[src/rtl/bash_f_round_ctrl.sv]
// Round sequencer for the bash-f permutation: owns the round-constant register,
// walks ROUNDS rounds with stall support, and signals completion with done_o.

module bash_f_const (
    input  logic [63:0] data_i,
    output logic [63:0] data_o
);
    localparam logic [63:0] C_POLY = 64'hDC2BE1997FE0D8AE;

    logic [63:0] le_word;
    logic [63:0] le_next;

    // Byte 0 of the word sits in [63:56] but is the least significant byte of the integer.
    always_comb begin
        le_word = '0;
        data_o  = '0;
        for (int b = 0; b < 8; b++) begin
            le_word[8*b +: 8] = data_i[63-8*b -: 8];
        end
        le_next = (le_word >> 1) ^ (le_word[0] ? C_POLY : 64'h0);
        for (int b = 0; b < 8; b++) begin
            data_o[63-8*b -: 8] = le_next[8*b +: 8];
        end
    end
endmodule

module bash_f_round_ctrl #(
    parameter int          ROUNDS = 24,
    parameter logic [63:0] C_INIT = 64'hB194BAC80A08F53B,
    localparam int         IW     = (ROUNDS > 1) ? $clog2(ROUNDS) : 1
) (
    input  logic          clk_i,
    input  logic          rst_i,
    input  logic          start_i,
    input  logic          stall_i,
    output logic          ready_o,
    output logic          round_en_o,
    output logic [IW-1:0] round_idx_o,
    output logic [63:0]   round_const_o,
    output logic          last_round_o,
    output logic          done_o,
    output logic [1:0]    state_o
);
    localparam logic [1:0] S_IDLE = 2'd0;
    localparam logic [1:0] S_RUN  = 2'd1;
    localparam logic [1:0] S_DONE = 2'd2;

    localparam logic [IW-1:0] IDX_LAST = IW'(ROUNDS - 1);

    logic [1:0]    state_q, state_d;
    logic [IW-1:0] idx_q, idx_d;
    logic [63:0]   const_q, const_d;
    logic [63:0]   const_next;

    bash_f_const u_const (
        .data_i (const_q),
        .data_o (const_next)
    );

    // Valid/ready: start_i is accepted only in a cycle with ready_o=1; round_en_o
    // marks a round consumed by the datapath, which happens only while stall_i=0.
    always_comb begin
        state_d = state_q;
        idx_d   = idx_q;
        const_d = const_q;
        case (state_q)
            S_IDLE: begin
                idx_d   = '0;
                const_d = C_INIT;
                if (start_i) begin
                    state_d = S_RUN;
                end
            end
            S_RUN: begin
                if (!stall_i) begin
                    if (idx_q == IDX_LAST) begin
                        state_d = S_DONE;
                        idx_d   = '0;
                        const_d = C_INIT;
                    end else begin
                        idx_d   = idx_q + 1'b1;
                        const_d = const_next;
                    end
                end
            end
            S_DONE: begin
                state_d = S_IDLE;
            end
            default: begin
                state_d = S_IDLE;
                idx_d   = '0;
                const_d = C_INIT;
            end
        endcase
    end

    always_ff @(posedge clk_i) begin
        if (rst_i) begin
            state_q <= S_IDLE;
            idx_q   <= '0;
            const_q <= C_INIT;
        end else begin
            state_q <= state_d;
            idx_q   <= idx_d;
            const_q <= const_d;
        end
    end

    assign ready_o       = (state_q == S_IDLE);
    assign round_en_o    = (state_q == S_RUN) && !stall_i;
    assign round_idx_o   = idx_q;
    assign round_const_o = const_q;
    assign last_round_o  = (state_q == S_RUN) && (idx_q == IDX_LAST);
    assign done_o        = (state_q == S_DONE);
    assign state_o       = state_q;
endmodule
[config.mk]
export PLATFORM = ihp-sg13g2
export DESIGN_NAME = bash_f_round_ctrl
export DESIGN_NICKNAME = d
export VERILOG_FILES = /design/src/rtl/bash_f_round_ctrl.sv
export SDC_FILE = /design/constraint.sdc
export NUM_CORES = 1
export LEC_CHECK = 0
export BUFFER_PORTS_ARGS = -buffer_cell sg13g2_buf_2
export CORE_UTILIZATION = 55
export CTS_BUF_LIST = sg13g2_buf_8
export CTS_CLUSTER_DIAMETER = 60
export DETAILED_ROUTE_END_ITERATION = 7
export GPL_TIMING_DRIVEN = 0
export PLACE_DENSITY = 0.85
export SLEW_MARGIN = 20
export SYNTH_ARGS = -nofsm -noshare
export SYNTH_HDL_FRONTEND = slang
export SYNTH_SLANG_ARGS = --single-unit
[constraint.sdc]
create_clock -name clk_i -period 1.31 [get_ports clk_i]
set_clock_uncertainty 0.1 [all_clocks]
set_input_delay 0.131 -clock clk_i [delete_from_list [all_inputs] [get_ports clk_i]]
set_output_delay 0.131 -clock clk_i [all_outputs]
set_load 0.01 [all_outputs]
## After elaboration in Yosys (flattened, before gate mapping)

Cells that the tools add are included.

| cells by class | value |
|---|---|
| add/sub/neg operators | 1 |
| bitwise operators | 2 |
| multiplexer cells | 11 |
| eq/ne operators | 6 |
| reduce and logical (&&, ||, !) cells | 6 |

Operators with widths:

| cell | count |
|---|---|
| 2-to-1 mux 64 bit | 3 |
| case mux 64 bit (2 select lines) | 1 |
| XOR 63 x 64 -> 64 bit | 1 |
| 2-to-1 mux 5 bit | 2 |
| case mux 5 bit (2 select lines) | 1 |
| 2-to-1 mux 2 bit | 3 |
| adder 5 x 1 -> 5 bit (second input constant) | 1 |
| equality test 5 bit (second input constant) | 1 |
| inequality test 2 bit (second input constant) | 2 |
| case mux 2 bit (2 select lines) | 1 |
| AND reduction 3 bit | 1 |
| equality test 2 x 1 -> 1 bit (second input constant) | 1 |
| equality test 2 bit (second input constant) | 1 |
| logical AND 1 bit | 2 |
| logical NOT 2 bit | 1 |
| inequality test 2 x 1 -> 1 bit (second input constant) | 1 |
| AND reduction 2 bit | 1 |
| logical NOT 1 bit | 1 |
| inverter 1 bit | 1 |

| storage, ports and cells | value |
|---|---|
| input bits | 4 |
| bits in registers | 71 |
| logic and storage cells | 29 |

## Longest topological paths before layout

Gate-level depths: netlist (run 1).

| logic depth | value |
|---|---|
| word-level depth | 5 |
| gate-level depth with buffers | 7 |
| gate-level depth less buffers | 5 |

## Hierarchy

From an unflattened synthesis (run 1), not the netlist that was laid out.

| unflattened totals | value |
|---|---|
| cell total of the unflattened synthesis | 387 |
| area total of the unflattened synthesis | 6354.6 µm² |

By module, submodules not included:

| module | times used | cells an instance | area each (µm²) |
|---|---|---|---|
| bash_f_round_ctrl | 1 | 319 | 5454.7 |
| bash_f_const | 1 | 68 | 899.9 |

## Worst setup path after synthesis (run 1)

No wires, ideal clock.

| path | value |
|---|---|
| path kind | reg-to-reg |
| start | register state_q[1] (netlist: state_o[1]) |
| end | register const_q[2] (netlist: round_const_o[2]) |
| library setup time | 0.127 ns |
| data arrival time | 0.883 ns |
| required time | 1.083 ns |
| path slack | 0.200 ns |
| period minus slack after synthesis | 1.110 ns |
| stages on the path, launching flop included | 7 |
| buffers on the path | 2 |
| cells stage by stage | dfrbpq_1 -> nand2b_2 -> or3_1 -> nand2b_1 -> buf_4 -> buf_8 -> o21ai_1 |

| on the way | value |
|---|---|
| word-level cells in the longest chain between the ends | 3 |
| elaborated cells between the ends (all ways) | 6 |
| classes of those cells | eq/ne: 3; mux: 1; bitwise: 1; reduce/logical: 1 |

RTL lines:

| item | RTL line | source |
|---|---|---|
| start: declaration | 50 | `logic [1:0] state_q, state_d;` |
| start signal: assignment | 103 | `state_q <= state_d;` |
| equality test 2 x 1 -> 1 bit / equality test 2 bit (equally long branches) | 66 | `case (state_q)` |
| inequality test 2 bit (no line) / inverter 1 bit (equally long branches) | - |  |
| AND reduction 2 bit (no line) | - |  |
| end signal: assignment | 105 | `const_q <= const_d;` |
| end: declaration | 52 | `logic [63:0] const_q, const_d;` |

Parallel ways exist; a longest one is shown, timed or not.
A chain may end at the register's enable or synchronous reset.

## Final worst setup path (run 1)

| path | value |
|---|---|
| start | register state_q[1] (netlist: state_o[1]) |
| end | register const_q[7] (netlist: round_const_o[7]) |

Same word-level chain as after synthesis.

==> results.toml, run 1 <==
[layout]
fin_cells = 534
design_area_mm2 = 0.007933
nNetsFinal = 531
n_antenna_cell = 0
final_cell_mix = "buf_2 (90), tiehi (71), dfrbpq_1 (66)"
area_growth_pct = 36.24
layout_commonest_cell = "buf_2"
drive_above_1_share = 0.2453

[synthesis]
yosysSeqAreaShare = 0.5975
synth_cells = 325
synthDominantCellAreaShare = 0.5975
synth_simple_gate_area_frac = 0.1178
synth_area_leaders = "dfrbpq_1 (60%), xnor2_1 (9.2%), a22oi_1 (5.8%)"
syn_avg_cell_area_um2 = 17.92
synth_top_cell_by_area = "dfrbpq_1"
synthMuxAreaShare = 0
synth_area_mm2 = 0.005822
ys_ff_latch = 71
synth_compound_area_frac = 0.1217
synthXorXnorAreaFrac = 0.09226
yosysUniqueCellTypes = 24
synth_comb_area_leader = "compound AO/OA/AOI/OAI gates"
synth_warnings = 1

[worst_setup_path]
reg2reg_slack_ps = 20
cp_slowest_cell = "dfrbpq_2"
cp-start-kind = "flop"
crit_chain = "nand2b_2 -> or3_1 -> nand2b_1 -> buf_4 -> buf_8 -> buf_8 -> buf_8 -> o21ai_1"
reg2reg_from = "state_o[1]$_SDFFE_PP0P_"
cp_top_family = "simple AND/OR/NAND/NOR gates"
crit_path_end_kind = "flop"
path_common_cell = "buf_8"
crit_type = "reg -> reg"
crit_arrival_ps = 1270
cp-startpoint = "state_o[1]$_SDFFE_PP0P_"
rr_worst_depth = 8
worstSetupPathDepth = 8
cp.required_ps = 1290
cpPeakStageDelay_ps = 200
worst-path-buf-inv = 4
crit_fanout = 8

[power_and_ir_drop]
peakVddDrop_v = 0.007087
total_power_mw = 4.723
leakage_nw = 186.2
cellPowerDensity_mw_per_mm2 = 595.4

[detailed_routing]
wl_um = 13280
dr.first_iter.drc_count = 163
wl_metal2_um = 7389
wl_per_cell_um = 24.86
wl_metal3_um = 5403
ant_nets = 0
top_layer = "Metal5"
vias_per_cell = 5.346
dr.pass1.iters = 4
wl_metal4_um = 476
via_count = 2855
drc = 0

[min_path]
hp-class = "in -> reg"
whs_path_depth = 3
worstHoldStart = "start_i"

[die]
initial_core_util = 0.5795
die_height_um = 137.9
die_area_mm2 = 0.01901
nWellTaps = 0
die_w_um = 137.9
io-pin-count = 79
core_area_mm2 = 0.01005
num_rows = 26

[grt]
grt_pass1_vias = 2918
grt_antenna_before_repair = 0
grt_max_degree = 17
grt_pass1_wl_um = 20440
grt_usage = 0.09742
gr-total-overflow = 0

[clock_tree]
cts_hold_buf = 0
cts_sinks = 71
cts-buffers-inserted = 17
cts_buffer_depth = 2
cts_tree = "built"
cts.clk_slew.worst_paths_ps = 30
clkLatencyLatePin_ps = 230
htreeDepth = 4
cts-root-buf = "buf_8"

[status]
outcome = "complete, but fails checks"
violations = "fanout limit"

[timing]
fanout_violations = 1
relSlewSlack = 0.9068
post-route-period-util = 0.9841
rsz0062_at_grt = "yes"
setup_viol = 0
max_freq_mhz = 775.7
post-route-min-period_ps = 1289
slew_viol_final = 0
fin_setup_tns_ps = 0
hold_violations = 0
worst_slack_ps = 20.88
tightest_slew_ps = 233.6

[flow_run]
cap_violations = 0

[placed_design]
dp_cells = 492
place.gp.congestion = 0.5193
dpl.hpwl_um = 9636
place_area_mm2 = 0.007176
pre_cts_slack_ps = -409.1
portBuffers = 78
[worst reg2reg max path, stage delays in order, from the launching register on]
cell      delay [ps]
dfrbpq_2         200
nand2b_2         110
or3_1            170
nand2b_1         110
buf_4             90
buf_8             90
buf_8             80
buf_8             80
o21ai_1          120
[repair_timing]
action | CTS | global route
resized for setup | 25 | 18
pin swaps | 3 | 6
setup buffers | 10 | 6
setup endpoints to repair | 48 | 53
[final timing paths]
kind                                          to
hold reg to reg   round_const_o[11]$_SDFFE_PP0P_
setup / recovery   round_const_o[7]$_SDFFE_PP0P_
setup reg to reg   round_const_o[7]$_SDFFE_PP0P_
hold / removal           state_o[0]$_SDFFE_PP0P_
[cell type report]
class                   instances  area (um^2)
inverters                      40        217.7
fillers                       426         2116
clock buffers                  17        401.0
flip-flops and latches         71         3487
clock inverters                 9        48.99
multi-input cells             192         1949
plain buffers                  21        212.3
repair buffers                113         1101
tie cells                      71        515.3
[where the power goes]
| part | internal (mW) | switching (mW) |
|---|---|---|
| logic | 0.0972 | 0.144 |
| registers | 2.88 | 0.0275 |
| clock network | 0.963 | 0.613 |
[sequential cells by signal (all words and copies together), names as in the netlist]
signal	cells
round_const_o	64
round_idx_o	5
state_o	2
[through the flow]
step,hold slack (ps),utilization
floorplan,144.0,-
global placement,182.2,0.7004
detailed placement,192.7,0.7142
global route,5.996,0.7895
CTS,13.02,0.7728
finish,13.52,0.7895
[cell families after synthesis]
group | count (synthesis)
buffers and inverters | 61
DFF | 71
other | 1
xor gates and xnor gates | 37
AOI/OAI and AO/OA | 72
and+or+nand+nor | 83
[layer usage]
| layer | track usage | vias up |
|---|---|---|
| Metal3 | 0.1422 | 92 |
| Metal1 | - | 1464 |
| Metal5 | 0 | - |
| Metal2 | 0.2595 | 1296 |
| Metal4 | 0.003398 | 3 |
[cell usage after synthesis]
cell type,count
dfrbpq_1,71
inv_1,40
nand2_1,40
xnor2_1,37
o21ai_1,33
a22oi_1,31
buf_1,13
nor2_1,13
a21oi_1,8
buf_2,6
nand3_1,6
and2_1,5
nand2b_1,4
nor3_1,4
nand3b_1,3
nor2b_1,2
nor4_1,2
buf_4,1
buf_8,1
nand2b_2,1
nand4_1,1
nor2b_2,1
or3_1,1
tiehi,1
Power figures use the tool's default switching activity.
==> run 2: changes to the inputs <==
Settings changed: CORE_UTILIZATION 55 to 45, PLACE_DENSITY 0.85 to unset, PLACE_DENSITY_LB_ADDON set to 0.08.
==> run 2 against run 1 <==
  * The flow still finishes with violations (fanout limit)
  * Clock power about the same
  * Final cell count increased by 0.75%
  * Core utilization decreased by 14 points
==> results.toml, run 2 (synthesis results as in run 1) <==
[layout]
largest_reg_flops = 64
area_growth_pct = 37.80
fin_cells = 538
n_antenna_cell = 0
final_cell_mix = "buf_2 (89), tiehi (71), dfrbpq_1 (66)"
layout_commonest_cell = "buf_2"
nNetsFinal = 535
drive_above_1_share = 0.2454
design_area_mm2 = 0.008023

[die]
core_area_mm2 = 0.01242
die_area_mm2 = 0.02213
io-pin-count = 79
num_rows = 29
die_height_um = 148.8
die_w_um = 148.8
initial_core_util = 0.4689
nWellTaps = 0

[power_and_ir_drop]
peakVddDrop_v = 0.008672
p_comb_frac = 0.052
clkPwrFrac = 0.332
p_switching_uw = 765.5
leakage_nw = 321.2
sw_frac_of_total = 0.1624
intPower_mw = 3.948
seqPwrFrac = 0.616
cellPowerDensity_mw_per_mm2 = 587.6

[clock_tree]
cts_sinks = 71
cts_tree = "built"
clkLatencyLatePin_ps = 220
htreeDepth = 4
cts-buffers-inserted = 17
cts_buffer_depth = 2
cts-root-buf = "buf_8"
cts.clk_slew.worst_paths_ps = 30

[worst_setup_path]
rr_worst_depth = 8
cp_slowest_cell = "dfrbpq_2"
reg2reg_slack_ps = 20
crit_chain = "nand2b_2 -> or3_1 -> nand2b_2 -> buf_8 -> buf_8 -> buf_8 -> buf_8 -> o21ai_1"
cp-startpoint = "state_o[1]$_SDFFE_PP0P_"
crit_path_end_kind = "flop"
crit_fanout = 8
cpPeakStageDelay_ps = 200
crit_arrival_ps = 1290
cp.required_ps = 1310
crit_type = "reg -> reg"
reg2reg_from = "state_o[1]$_SDFFE_PP0P_"
path_common_cell = "buf_8"
cp-start-kind = "flop"
r2r_end = "round_const_o[6]$_SDFFE_PP0P_"

[detailed_routing]
via_count = 2712
wl_metal4_um = 430
vias_per_cell = 5.041
dr.pass1.iters = 4
dr.first_iter.drc_count = 143
wl_per_cell_um = 23.31
wl_metal2_um = 6771
wl_um = 12540
ant_nets = 0
wl_metal3_um = 5339
drc = 0

[placed_design]
dpl.hpwl_um = 9370
place.gp.congestion = 0.5037
portBuffers = 78
dp_cells = 492
place_area_mm2 = 0.007176

[timing]
fanout_violations = 1
post-route-period-util = 0.9871
post-route-min-period_ps = 1293
max_freq_mhz = 773.3
hold_violations = 0
slew_viol_final = 0
rsz0062_at_grt = "yes"
setup_viol = 0
fin_setup_tns_ps = 0
relSlewSlack = 0.9032
tightest_slew_ps = 242.7

[grt]
grt_usage = 0.07987
grt_antenna_before_repair = 0
grt_pass1_vias = 2848
grt_pass1_wl_um = 19140
gr-total-overflow = 0
grt_max_degree = 17

[min_path]
hp-class = "in -> reg"
whs_endpoint = "state_o[1]$_SDFFE_PP0P_"
worstHoldStart = "rst_i"
whs_path_depth = 3

[status]
violations = "fanout limit"
outcome = "complete, but fails checks"

[flow_run]
cap_violations = 0
-- run 2: cell types whose count changed in the layout (fill, tap and decap cells not counted), sizes merged --
cell	change
buf	+3
dlygate4sd3	+1
-- run 2: critical path, delay by kind of cell (launching register included) --
kind                   cells  cell delay [ps]
AO/OA/AOI/OAI              1               80
buffers and inverters      4              340
flip-flops                 1              200
AND/OR/NAND/NOR            3              450
-- run 2: per-stage QoR --
stage                     hold slack (ps)  power [mW]  setup WS [ps]    util
final                               65.32       4.714          16.86  0.6461
after floorplan                     144.0       3.052          199.5       -
after global routing                73.50       4.863         -71.12  0.6461
after detailed placement            191.1       3.143         -381.0  0.5779
after global placement              184.3       3.129          11.62  0.5668
after CTS                           41.85       4.728          2.753  0.6311
-- run 2: worst max path at each step --
stage,cells past startpoint,to
global route,8,round_const_o[2]$_SDFFE_PP0P_
CTS,7,last_round_o
floorplan,6,round_const_o[2]$_SDFFE_PP0P_
global placement,6,round_const_o[32]$_SDFFE_PP0P_
finish,8,round_const_o[6]$_SDFFE_PP0P_
detailed placement,9,round_const_o[6]$_SDFFE_PP0P_
-- run 2: area by class of cell --
class	instances	area, um^2
inverters	40	217.7
clock inverters	9	48.99
fillers	653	4394
multi-input cells	192	1950
flip-flops and latches	71	3487
tie cells	71	515.3
repair buffers	117	1152
plain buffers	21	250.4
clock buffers	17	401.0
-- run 2: metal layers --
metal / up-vias / global-route usage / share of wire
Metal5: - / 0 / 0
Metal1: 1473 / - / -
Metal3: 62 / 0.1264 / 0.43
Metal4: 0 / 0 / 0.034
Metal2: 1177 / 0.2014 / 0.54
-- run 2: power groups by stage --
stage	Sequential (mW)	Combinational [mW]	Clock [mW]
after floorplan	2.93	0.121	0
after global placement	2.93	0.204	0
after detailed placement	2.93	0.217	0
after CTS	2.90	0.231	1.59
after global routing	2.91	0.273	1.68
final	2.90	0.247	1.56
-- run 2: what timing repair did --
item                                    4_1_cts  5_1_grt
setup buffers                                11        8
pin swaps                                     3        2
hold endpoints to repair                      1        0
endpoints found under the setup margin       55       45
gates resized for setup                      31       17
hold buffers                                  1        0
